### src/rtl/wb_data_master.sv
// wb_data_master: single-beat Wishbone pipelined initiator for core loads/stores
module wb_data_master #(
  parameter int TIMEOUT_CYCLES = 255,
  localparam int CNT_W = $clog2(TIMEOUT_CYCLES + 1)
) (
  input  logic        i_clk,
  input  logic        i_rst,
  input  logic        i_req,
  input  logic        i_we,
  input  logic [31:0] i_addr,
  input  logic [31:0] i_wdata,
  input  logic [1:0]  i_size,
  input  logic        i_unsigned,
  output logic        o_busy,
  output logic        o_done,
  output logic [31:0] o_rdata,
  output logic        o_fault,
  output logic [1:0]  o_fault_code,
  output logic        o_cyc,
  output logic        o_stb,
  output logic [31:0] o_addr,
  output logic        o_we,
  output logic [31:0] o_data,
  output logic [3:0]  o_sel,
  input  logic        i_ack,
  input  logic        i_err,
  input  logic [31:0] i_data,
  input  logic        i_stall
);
  typedef enum logic [1:0] {IDLE, REQ, WAIT, DONE} state_t;
  state_t           r_state;
  logic [CNT_W-1:0] r_cnt;
  logic [1:0]       r_size;
  logic             r_unsigned;
  logic             w_illegal;
  logic             w_resp;
  logic             w_tmo;
  logic [3:0]       w_sel;
  logic [31:0]      w_wdata;
  logic [31:0]      w_ext;
  // request decode (alignment, size code, masked store data) and load extension
  always_comb begin
    w_illegal = (i_size == 2'b11) || (i_size == 2'b01 && i_addr[0]) || (i_size == 2'b10 && i_addr[1:0] != 2'b00);
    w_sel     = i_size == 2'b00 ? 4'b0001 : i_size == 2'b01 ? 4'b0011 : 4'b1111;
    w_wdata   = !i_we ? 32'h0 : i_size == 2'b00 ? {24'h0, i_wdata[7:0]} : i_size == 2'b01 ? {16'h0, i_wdata[15:0]} : i_wdata;
    w_ext     = r_size == 2'b00 ? {{24{~r_unsigned & i_data[7]}}, i_data[7:0]}
              : r_size == 2'b01 ? {{16{~r_unsigned & i_data[15]}}, i_data[15:0]} : i_data;
    w_resp    = i_ack | i_err;
    w_tmo     = r_cnt == CNT_W'(TIMEOUT_CYCLES - 1);
  end
  // transaction FSM; a response is honoured only once the strobe is accepted, and beats the timeout
  always_ff @(posedge i_clk) begin
    if (!i_rst) begin
      r_state      <= IDLE;
      r_cnt        <= '0;
      r_size       <= 2'b00;
      r_unsigned   <= 1'b0;
      o_busy       <= 1'b0;
      o_done       <= 1'b0;
      o_rdata      <= 32'h0;
      o_fault      <= 1'b0;
      o_fault_code <= 2'b00;
      o_cyc        <= 1'b0;
      o_stb        <= 1'b0;
      o_addr       <= 32'h0;
      o_we         <= 1'b0;
      o_data       <= 32'h0;
      o_sel        <= 4'h0;
    end else begin
      case (r_state)
        IDLE: begin
          if (i_req) begin
            o_busy <= 1'b1;
            if (w_illegal) begin
              r_state      <= DONE;
              o_done       <= 1'b1;
              o_fault      <= 1'b1;
              o_fault_code <= 2'b01;
            end else begin
              r_state    <= REQ;
              r_cnt      <= '0;
              r_size     <= i_size;
              r_unsigned <= i_unsigned;
              o_cyc      <= 1'b1;
              o_stb      <= 1'b1;
              o_addr     <= i_addr;
              o_we       <= i_we;
              o_data     <= w_wdata;
              o_sel      <= w_sel;
            end
          end
        end
        REQ, WAIT: begin
          r_cnt <= r_cnt + CNT_W'(1);
          if (w_resp && (r_state == WAIT || !i_stall)) begin
            r_state <= DONE;
            o_cyc   <= 1'b0;
            o_stb   <= 1'b0;
            o_done  <= 1'b1;
            if (i_err) begin
              o_fault      <= 1'b1;
              o_fault_code <= 2'b10;
            end else begin
              o_rdata <= o_we ? 32'h0 : w_ext;
            end
          end else if (w_tmo) begin
            r_state      <= DONE;
            o_cyc        <= 1'b0;
            o_stb        <= 1'b0;
            o_done       <= 1'b1;
            o_fault      <= 1'b1;
            o_fault_code <= 2'b11;
          end else if (r_state == REQ && !i_stall) begin
            r_state <= WAIT;
            o_stb   <= 1'b0;
          end
        end
        default: begin
          r_state      <= IDLE;
          o_busy       <= 1'b0;
          o_done       <= 1'b0;
          o_rdata      <= 32'h0;
          o_fault      <= 1'b0;
          o_fault_code <= 2'b00;
        end
      endcase
    end
  end
endmodule
### config.mk
export PLATFORM = asap7
export DESIGN_NAME = wb_data_master
export DESIGN_NICKNAME = d
export VERILOG_FILES = /design/src/rtl/wb_data_master.sv
export SDC_FILE = /design/constraint.sdc
export NUM_CORES = 1
export LEC_CHECK = 0
export ABC_CLOCK_PERIOD_IN_PS = 610
export BUFFER_PORTS_ARGS = -buffer_cell BUFx3_ASAP7_75t_R
export CAP_MARGIN = 20
export CORE_ASPECT_RATIO = 0.6
export CORE_MARGIN = 1.5
export CORE_UTILIZATION = 47
export CORNER = WC
export CTS_BUF_LIST = BUFx2_ASAP7_75t_R
export DETAILED_ROUTE_END_ITERATION = 10
export PLACE_DENSITY = 0.74
export SLEW_MARGIN = 10
export SYNTH_ARGS = -nofsm -noshare
export SYNTH_HDL_FRONTEND = slang
export SYNTH_SLANG_ARGS = --single-unit
### constraint.sdc
# times in ps, capacitances in fF
create_clock -name i_clk -period 610 [get_ports i_clk]
set_input_delay 183 -clock i_clk [delete_from_list [all_inputs] [get_ports i_clk]]
set_output_delay 183 -clock i_clk [all_outputs]
set_load 5 [all_outputs]
==> results of run 1 <==
## routing by layer
layer / up-vias / share of wire, %
M1: 2380 / -
M2: 3042 / 38
M3: 441 / 42
M4: 150 / 13
M5: 0 / 7.2
M6: 0 / 0
M7: - / 0
## registers in the layout (all words and copies together), names as in the netlist
signal and cells:
o_rdata 32, o_we 1, r_size 1, o_stb 1
o_fault 1, o_data 32, o_done 1, r_unsigned 1
o_cyc 1, o_busy 1, r_state 2, r_cnt 8
o_fault_code 2, o_addr 32, o_sel 3
## cells by family (layout without fill, tap and decap cells)
family	Yosys count	in the layout	synth area share (%)
XOR/XNOR	3	3	0.602
AO/OA/AOI/OAI	162	162	23.5
buffers and inverters	230	385	16.3
AND/OR/NAND/NOR	145	145	16.1
flip-flops	119	119	43.4
## cell usage in the layout (no fill, tap or decap), drive strengths merged
cell / instances
OR4: 2
OR5: 4
AOI21: 5
INV: 145
XNOR2: 1
OR2: 37
OAI21: 4
AND4: 2
AOI221: 1
AND2: 5
DFFHQN: 119
OR3: 3
AOI211: 1
XOR2: 2
AND3: 39
OA31: 1
OA21: 42
AO21: 15
OAI22: 16
BUF: 240
NOR2: 41
OA211: 44
AO32: 17
NAND2: 12
AO22: 16
## worst max path at each step
stage,startpoint,to,cells after the start
after floorplan,i_size[1],r_cnt[7]$_SDFFE_PN0P_,7
after global routing,o_sel[2]$_SDFFE_PN0P_,o_sel[3],2
final,o_sel[2]$_SDFFE_PN0P_,o_sel[2],2
after detailed placement,i_size[1],o_data[23]$_SDFFE_PN0P_,6
after global placement,i_size[1],o_data[27]$_SDFFE_PN0P_,6
after CTS,o_sel[2]$_SDFFE_PN0P_,o_sel[3],2
## cell type report
cell class                      instances  area, um2
Fill cell                             887       66.7
Clock inverter                         13       1.01
Tap cell                               72       2.10
Timing Repair Buffer                  221       19.4
Multi-Input combinational cell        310       32.1
Sequential cell                       119       34.7
Clock buffer                           19       1.39
Inverter                              132       5.79
## power by group through the flow
stage / logic, uW / clock network [uW] / registers, uW
detailed placement: 111 / 0 / 214
finish: 111 / 103 / 206
CTS: 111 / 104 / 206
global route: 116 / 110 / 207
global placement: 110 / 0 / 214
floorplan: 86.8 / 0 / 212
## through the flow
stage / cell area [um2] / worst slack (ps) / hold WS [ps] / std cells
after global placement: 94.1 / 77.4 / 78.3 / 854
after detailed placement: 94.1 / 66.8 / 79.9 / 854
after CTS: 96.5 / 116 / 73.5 / 886
after floorplan: 79.9 / 133 / 75.7 / 659
after global routing: 96.5 / 105 / 64.1 / 886
final: 96.5 / 126 / 78.3 / 886
==> flow_summary.json, run 1 <==
{
  "hold_depth": 2,
  "ctsHoldBuffers": 0,
  "core-area_um2": 163,
  "slowest_stage": "DFFHQNx1",
  "io_pins": 214,
  "post-route-period-util_pct": 79.3,
  "netlist_instances": 659,
  "power_per_cell_area_mw_per_mm2": 4340,
  "post_cts_resized": 0,
  "rsz0062_at_grt": "no",
  "cts.reportedPaths.clkPinSlew_ps": 57,
  "syn_to_final_growth_pct": 20.8,
  "m4_length_um": 244,
  "worst_ep_arrival_time_ps": 301,
  "worstHoldStart": "i_wdata[12]",
  "antenna_left": 0,
  "drv_slew": 0,
  "total_power_uw": 419,
  "slew_headroom_pct": 36.8,
  "r2r-start": "r_state[1]$_SDFFE_PN0P_",
  "synth-seq-cells": 119,
  "synth.largest_area_cell": "DFFHQNx1",
  "cts-root-buf": "BUFx2",
  "dp_hpwl_um": 1470,
  "vias": 6013,
  "cts_buffers": 17,
  "grt.m4_usage_pct": 4.74,
  "ys_types": 29,
  "die_w_um": 19.8,
  "r2r_cells": 4,
  "min_to": "o_data[12]$_SDFFE_PN0P_",
  "p_sw_uw": 138,
  "grt_max_degree": 59,
  "rows": 36,
  "m3_usage_pct": 15.9,
  "grtUsageTotal_pct": 8.83,
  "finalSetupViolations": 0,
  "insertion_delay_ps": 124,
  "drive_gt1_share_pct": 47.5,
  "ir_drop_mv": 1.28,
  "p_seq_share_pct": 49.1,
  "postCtsSetupRepairBufs": 0,
  "yosysMostFrequentCell": "INVx1",
  "timing.max_cap.violations": 0,
  "tns_ps": 0,
  "p_clk_share_pct": 24.5,
  "reg2reg_slack_ps": 131,
  "hp-class": "input port to flip-flop",
  "worstMarginPinSlew_ps": 202,
  "clock-sinks": 119,
  "antenna_cells": 0,
  "initial_core_util_pct": 48.9,
  "grt_pass1_wl_um": 2920,
  "ys_warn_count": 1,
  "via_per_inst": 6.79,
  "syn_nets": 765,
  "critPathLaunchType": "flip-flop",
  "swShare_pct": 33.0,
  "synth.avg_cell_area_um2": 0.121,
  "synth_top_area_share_pct": 43.4,
  "cp_max_fo": 3,
  "period_needed_ps": 484,
  "power.leakage_uw": 1.41,
  "die_height_um": 13.1,
  "drt-pass1-iter-count": 4,
  "cpPeakStageDelay_ps": 99,
  "nets": 907,
  "globalRouteOverflowTotal": 0,
  "drt_wl_total_um": 1890,
  "top_usage_layer": "M2",
  "utilization_pct": 59.1,
  "h-tree-depth": 4,
  "fin_worst_skew_ps": 12.6,
  "synth-seq-area-share_pct": 43.4,
  "wl_m2_um": 714,
  "m2_usage_pct": 19.1,
  "reg2reg_to": "o_data[19]$_SDFFE_PN0P_",
  "crit_chain": "INVx1, BUFx3",
  "ys.flop_type": "DFFHQNx1",
  "drc": 0,
  "syn-cell-area_um2": 79.9,
  "drt-initial-drc-count": 161,
  "grt_pass1_vias": 5821,
  "gp_congestion": 0.567,
  "cp-end-kind": "output port",
  "wl_m3_um": 795,
  "intPower_uw": 279,
  "p_comb_share_pct": 26.4,
  "synthTopCellsByArea": "DFFHQNx1 (43%), BUFx2 (8.7%), INVx1 (7.2%), OA211x2 (6.4%), OA21x2 (5.4%)",
  "crit_type": "flip-flop to output port",
  "finalHoldViolCount": 0,
  "io_buffers": 213,
  "post_drt_wl_per_cell_um": 2.13,
  "status": "finished clean",
  "cp.required_ps": 427,
  "async_reset_ff_share_pct": 0,
  "max_freq_ghz": 2.07,
  "die_area_um2": 260,
  "worst_path_dominant_cell_family": "flip-flops",
  "clockBufferDepth": 2,
  "cts_tree": "done",
  "critical_path_buf_inv_count": 2,
  "ys_top_cells_by_count": "INVx1 (131), DFFHQNx1 (119), BUFx2 (95)"
}
Note: power is estimated with default switching activity, not from simulation.
==> run 2, diff against run 1 <==
--- a/config.mk
+++ b/config.mk
@@ -5,7 +5,7 @@
 export SDC_FILE = /design/constraint.sdc
 export NUM_CORES = 1
 export LEC_CHECK = 0
-export ABC_CLOCK_PERIOD_IN_PS = 610
+export ABC_CLOCK_PERIOD_IN_PS = 400
 export BUFFER_PORTS_ARGS = -buffer_cell BUFx3_ASAP7_75t_R
 export CAP_MARGIN = 20
 export CORE_ASPECT_RATIO = 0.6
@@ -14,7 +14,7 @@
 export CORNER = WC
 export CTS_BUF_LIST = BUFx2_ASAP7_75t_R
 export DETAILED_ROUTE_END_ITERATION = 10
-export PLACE_DENSITY = 0.74
+export PLACE_DENSITY = 0.77
 export SLEW_MARGIN = 10
 export SYNTH_ARGS = -nofsm -noshare
 export SYNTH_HDL_FRONTEND = slang
==> constraint.sdc (replaced) <==
# times in ps, capacitances in fF
create_clock -name i_clk -period 400 [get_ports i_clk]
set_input_delay 120 -clock i_clk [delete_from_list [all_inputs] [get_ports i_clk]]
set_output_delay 120 -clock i_clk [all_outputs]
set_load 5 [all_outputs]
==> run 2 against run 1 <==
- the run now ends with setup timing unresolved
- first-iteration DRC count shrank 25%
- non-clock buffer count grew 116
- sequential power grew 50%
- register-to-register slack lost 130 ps
- utilization grew 5.9 points
- via count grew 9.6%
- critical path depth is the same
- routed wire length grew 8.5%
- combinational power grew 83%
- power grew 60%
- largest cell class unchanged
- largest power group unchanged
==> flow_summary.json, run 2 (synthesis results as in run 1) <==
{
  "cp-end-kind": "output port",
  "core-area_um2": 163,
  "cts.reportedPaths.clkPinSlew_ps": 56,
  "worst_ep_arrival_time_ps": 284,
  "slew_headroom_pct": 51.0,
  "period_needed_ps": 404,
  "dp_hpwl_um": 1550,
  "grtUsageTotal_pct": 9.27,
  "antenna_cells": 0,
  "grt_max_degree": 41,
  "gp_congestion": 0.555,
  "cp.required_ps": 280,
  "syn_to_final_growth_pct": 33.0,
  "top_usage_layer": "M2",
  "seq_area_um2": 34.7,
  "clockBufferDepth": 2,
  "setup_ws_ps": -4.32,
  "rows": 36,
  "fin_worst_skew_ps": 11.6,
  "vias": 6592,
  "drt-pass1-iter-count": 4,
  "ir_drop_mv": 2.29,
  "drv_slew": 0,
  "grt.m4_usage_pct": 5.37,
  "critPathLaunchType": "flip-flop",
  "wl_m3_um": 854,
  "failed_checks": "setup timing",
  "timing.max_cap.violations": 0,
  "largestRegisters": "o_addr: 32 flops, o_data: 32 flops, o_rdata: 32 flops",
  "cts-root-buf": "BUFx2",
  "nets": 1023,
  "post-route-period-util_pct": 101,
  "cts_tree": "done",
  "wl_m2_um": 794,
  "m4_length_um": 264,
  "power.leakage_uw": 1.63,
  "cts_buffers": 17,
  "worstMarginPinSlew_ps": 157,
  "grt_pass1_wl_um": 3060,
  "post_drt_wl_per_cell_um": 2.05,
  "rsz0062_at_grt": "yes",
  "max_freq_ghz": 2.47,
  "fill_cells": 840,
  "drive_gt1_share_pct": 54.6,
  "utilization_pct": 65.1,
  "die_height_um": 13.1,
  "globalRouteOverflowTotal": 0,
  "crit_chain": "INVx2, BUFx6f",
  "layout_common_cells": "BUFx3 (218), INVx1 (130), BUFx2 (124)",
  "cpPeakStageDelay_ps": 96,
  "io_pins": 214,
  "cp_max_fo": 3,
  "io_buffers": 213,
  "drt-initial-drc-count": 121,
  "multiInputGateArea_um2": 32.4,
  "place_ws_ps": -34.4,
  "die_area_um2": 260,
  "insertion_delay_ps": 122,
  "crit_type": "flip-flop to output port",
  "initial_core_util_pct": 48.9,
  "hp-class": "input port to flip-flop",
  "status": "finished, violations left",
  "h-tree-depth": 4,
  "m2_usage_pct": 20.2,
  "fin_hold_ws_ps": 15.6,
  "slowest_stage": "DFFHQNx1",
  "via_per_inst": 6.58,
  "antenna_left": 0,
  "clock-sinks": 119,
  "finalHoldViolCount": 0,
  "drc": 0,
  "drt_wl_total_um": 2050,
  "power_per_cell_area_mw_per_mm2": 6310,
  "die_w_um": 19.8,
  "grt_pass1_vias": 6196,
  "m3_usage_pct": 16.7,
  "layout_commonest_cell": "BUFx3",
  "finalSetupViolations": 2
}
## run 2: path summary, 6_finish.rpt
check / startpoint / end / slack, ps / depth (start not counted)
worst max-delay path: o_sel[2]$_SDFFE_PN0P_ / o_sel[3] / -4 / 2
worst min-delay path: i_wdata[2] / o_data[2]$_SDFFE_PN0P_ / 16 / 2
worst max register to register: r_cnt[5]$_SDFFE_PN0P_ / o_fault_code[1]$_SDFFE_PN0P_ / 5 / 5
worst min register to register: o_data[20]$_SDFFE_PN0P_ / o_data[20]$_SDFFE_PN0P_ / 99 / 2
## run 2: cell type report
type,count,area share (%)
clock inverters,13,0.947
repair buffers,337,27.2
clock buffers,19,1.30
multi-input cells,310,30.5
inverters,132,5.46
flip-flops and latches,119,32.7
well taps,72,1.98
## run 2: critical path, delay by kind of cell, from the launching register on
kind	cells	cell delay, ps
buf+inv	2	65
flops	1	96
## run 2: through the flow
step | setup TNS (ps) | area [um2] | instances | total power [uW]
global route | -1024 | 106 | 1002 | 692
finish | -8.43 | 106 | 1002 | 671
global placement | -1044 | 97.6 | 889 | 508
floorplan | -20.5 | 80.2 | 659 | 456
detailed placement | -1319 | 97.6 | 889 | 510
CTS | -31.8 | 102 | 948 | 663
## run 2: power by group
part / internal (uW) / switching (uW)
registers: 302 / 7.38
logic: 98.3 / 104
clock network: 48.6 / 109
total: 449 / 220
## run 2: metal layers
layer	up-vias	part of all wire (%)
M7	-	0
M6	0	0
M5	2	6.7
M4	141	13
M3	460	42
M2	3377	39
M1	2612	-
## run 2: timing repair
item / CTS / global route
setup buffers: 27 / 54
pin swaps: 1 / 3
resized for setup: 5 / 5
hold buffers: 0 / 0
cloned: 0 / 0
endpoints found under the setup margin: 33 / 150
==> run 3, diff against run 2 <==
--- a/config.mk
+++ b/config.mk
@@ -5,6 +5,7 @@
 export SDC_FILE = /design/constraint.sdc
 export NUM_CORES = 1
 export LEC_CHECK = 0
+export ABC_AREA = 1
 export ABC_CLOCK_PERIOD_IN_PS = 400
 export BUFFER_PORTS_ARGS = -buffer_cell BUFx3_ASAP7_75t_R
 export CAP_MARGIN = 20
@@ -14,7 +15,7 @@
 export CORNER = WC
 export CTS_BUF_LIST = BUFx2_ASAP7_75t_R
 export DETAILED_ROUTE_END_ITERATION = 10
-export PLACE_DENSITY = 0.77
+export PLACE_DENSITY = 0.76
 export SLEW_MARGIN = 10
 export SYNTH_ARGS = -nofsm -noshare
 export SYNTH_HDL_FRONTEND = slang
==> run 3 against run 2 <==
- clock-buffer cell count shrank 1
- the flow still finishes with violations (setup timing)
- synthesized cell count grew 2.9%
- design area grew 13%
- synthesized area grew 2.6%
- utilization grew 5.4 points
- cell count grew 12%
- sequential power grew 24%
- routed wire length grew 6.3%
- largest cell class is now multi-input gates
- register-to-register slack lost 14 ps
==> flow_summary.json, run 3 <==
{
  "status": "finished, violations left",
  "failed_checks": "setup timing",
  "hp-class": "input port to flip-flop",
  "insertion_delay_ps": 122,
  "grtUsageTotal_pct": 9.33,
  "seq_area_um2": 34.7,
  "die_height_um": 13.2,
  "largestRegisters": "o_addr: 32 flops, o_data: 32 flops, o_rdata: 32 flops",
  "synthTopCellsByArea": "DFFHQNx1 (42%), OA21x2 (9.5%), INVx1 (7.3%), OAI21x1 (7.1%), AOI21x1 (6.8%)",
  "ys.flop_type": "DFFHQNx1",
  "timing.max_cap.violations": 0,
  "power.leakage_uw": 1.87,
  "ys_warn_count": 1,
  "drt_wl_total_um": 2180,
  "via_per_inst": 6.29,
  "drc": 0,
  "clock-sinks": 119,
  "post_drt_wl_per_cell_um": 1.94,
  "io_buffers": 213,
  "nets": 1145,
  "hold_depth": 3,
  "rsz0062_at_grt": "yes",
  "h-tree-depth": 4,
  "fill_cells": 911,
  "critPathLaunchType": "flip-flop",
  "core-area_um2": 170,
  "drt-pass1-iter-count": 4,
  "p_clk_share_pct": 13.4,
  "cts_buffers": 17,
  "worst_ep_arrival_time_ps": 508,
  "critical_path_buf_inv_count": 3,
  "slew_headroom_pct": 47.1,
  "antenna_cells": 0,
  "async_reset_ff_share_pct": 0,
  "layout_commonest_cell": "BUFx3",
  "p_seq_share_pct": 33.4,
  "vias": 7083,
  "die_w_um": 20.0,
  "dpl.cell_count": 974,
  "fin_hold_ws_ps": 16.0,
  "die_area_um2": 265,
  "grt_pass1_wl_um": 3210,
  "cts_tree": "done",
  "gp_congestion": 0.572,
  "ys_types": 25,
  "synth_top_area_share_pct": 42.4,
  "period_needed_ps": 409,
  "antenna_left": 0,
  "syn_to_final_growth_pct": 46.2,
  "drive_gt1_share_pct": 52.6,
  "ir_drop_mv": 3.67,
  "finalHoldViolCount": 0,
  "final_cell_count_no_fill": 1126,
  "io_pins": 214,
  "drv_slew": 0,
  "cts.reportedPaths.clkPinSlew_ps": 53,
  "synth-seq-area-share_pct": 42.4,
  "globalRouteOverflowTotal": 0,
  "crit_chain": "AND2x4, INVx4, NOR2x2, NAND2x2, NAND2x2, BUFx12f, BUFx12f, NOR2x1, AO21x1",
  "clockBufferDepth": 2,
  "power_per_cell_area_mw_per_mm2": 9620,
  "multiInputGateArea_um2": 38.1,
  "cts-root-buf": "BUFx2",
  "fin_worst_skew_ps": 10.3,
  "yosysMostFrequentCell": "INVx1",
  "cp_max_fo": 7,
  "synth.largest_area_cell": "DFFHQNx1",
  "rows": 37,
  "worstMarginPinSlew_ps": 169,
  "r2r_cells": 9,
  "total_power_uw": 1150,
  "setup_ws_ps": -9.03,
  "slowest_stage": "DFFHQNx1",
  "synth.avg_cell_area_um2": 0.121,
  "drt-initial-drc-count": 107,
  "ys_top_cells_by_count": "INVx1 (136), DFFHQNx1 (119), OA21x2 (76)",
  "worst_path_dominant_cell_family": "simple AND/OR/NAND/NOR gates",
  "syn-cell-area_um2": 81.9,
  "cp-end-kind": "flip-flop",
  "p_sw_uw": 461,
  "synth-seq-cells": 119,
  "grt_max_degree": 42,
  "layout_common_cells": "BUFx3 (196), BUFx2 (149), DFFHQNx1 (119)",
  "initial_core_util_pct": 48.2,
  "post-route-period-util_pct": 102,
  "grt_pass1_vias": 6464,
  "intPower_uw": 689,
  "cp.depth": 9,
  "ctsHoldBuffers": 0,
  "p_comb_share_pct": 53.2,
  "syn_nets": 784,
  "finalSetupViolations": 23,
  "cp.required_ps": 499,
  "swShare_pct": 40.0,
  "max_freq_ghz": 2.44,
  "dp_hpwl_um": 1610,
  "netlist_instances": 678,
  "crit_type": "flip-flop to flip-flop",
  "cpPeakStageDelay_ps": 111
}
[run 3: changes by cell type in the layout (fill, tap and decap cells not counted), sizes merged, moves of 16 or more]
cell,delta
OAI21,+46
AO22,-16
BUF,+46
OAI22,-16
AOI21,+43
OA211,-43
AO21,+44
OA21,+34
OR2,-36
AO32,-17
NAND2,+32
[run 3: logic make-up (layout without fill, tap and decap cells)]
kind of cell | count (synthesis) | in the layout | synth area share, %
AOI/OAI and AO/OA | 234 | 234 | 29.9
xor gates and xnor gates | 1 | 1 | 0.196
buffers and inverters | 184 | 558 | 11.9
DFF | 119 | 119 | 42.4
and+or+nand+nor | 140 | 140 | 15.7
[run 3: repair_timing]
item                       4_1_cts  5_1_grt
gates cloned                     0        4
pin swaps                        2        6
gates resized for setup         27       96
setup buffers                   36       80
setup endpoints to repair       88      201
[run 3: final cells by class]
cell class / instances / area share, %
clock buffers: 18 / 1.10
well taps: 74 / 1.80
repair buffers: 384 / 29.7
clock inverters: 14 / 0.864
flip-flops and latches: 119 / 29.0
multi-input cells: 375 / 31.8
repair inverters: 1 / 0.0731
inverters: 141 / 5.71
[run 3: metal layers]
| layer | part of all wire (%) | wire, um | track usage, % | vias up |
|---|---|---|---|---|
| M7 | 0 | 0 | 0 | - |
| M6 | 0 | 0 | 0 | 2 |
| M5 | 6.6 | 143 | 4.09 | 4 |
| M4 | 14 | 302 | 5.50 | 165 |
| M3 | 45 | 972 | 16.9 | 471 |
| M2 | 35 | 760 | 19.7 | 3578 |
| M1 | - | - | - | 2863 |
[run 3: tightest hold or removal path, stage by stage]
cell,delay [ps]
BUFx3,22
INVx1,13
OAI21x1,13
[run 3: final timing paths]
kind | start | end | slack (ps)
setup / recovery | r_state[0]$_SDFFE_PN0P_ | o_data[19]$_SDFFE_PN0P_ | -9
hold / removal | i_wdata[0] | o_data[0]$_SDFFE_PN0P_ | 16
setup reg to reg | r_state[0]$_SDFFE_PN0P_ | o_data[19]$_SDFFE_PN0P_ | -9
hold reg to reg | o_data[1]$_SDFFE_PN0P_ | o_data[1]$_SDFFE_PN0P_ | 96
[run 3: stage by stage]
step           util [%]  worst slack, ps  setup TNS (ps)  instance area (um2)
3_5_place_dp       61.4            -31.2           -1420                  104
6_report           70.5            -9.03           -86.8                  120
3_3_place_gp       61.4            -23.1            -919                  104
5_1_grt            70.5            -24.9           -1715                  120
2_1_floorplan         -             7.67               0                 81.9
4_1_cts            64.8            -7.01           -42.0                  110
[run 3: power by group through the flow]
stage                     sequential (uW)  clock [uW]  combinational (uW)
after floorplan                       395           0                 365
after CTS                             383         157                 534
final                                 385         155                 613
after detailed placement              396           0                 509
after global placement                395           0                 504
after global routing                  387         167                 638
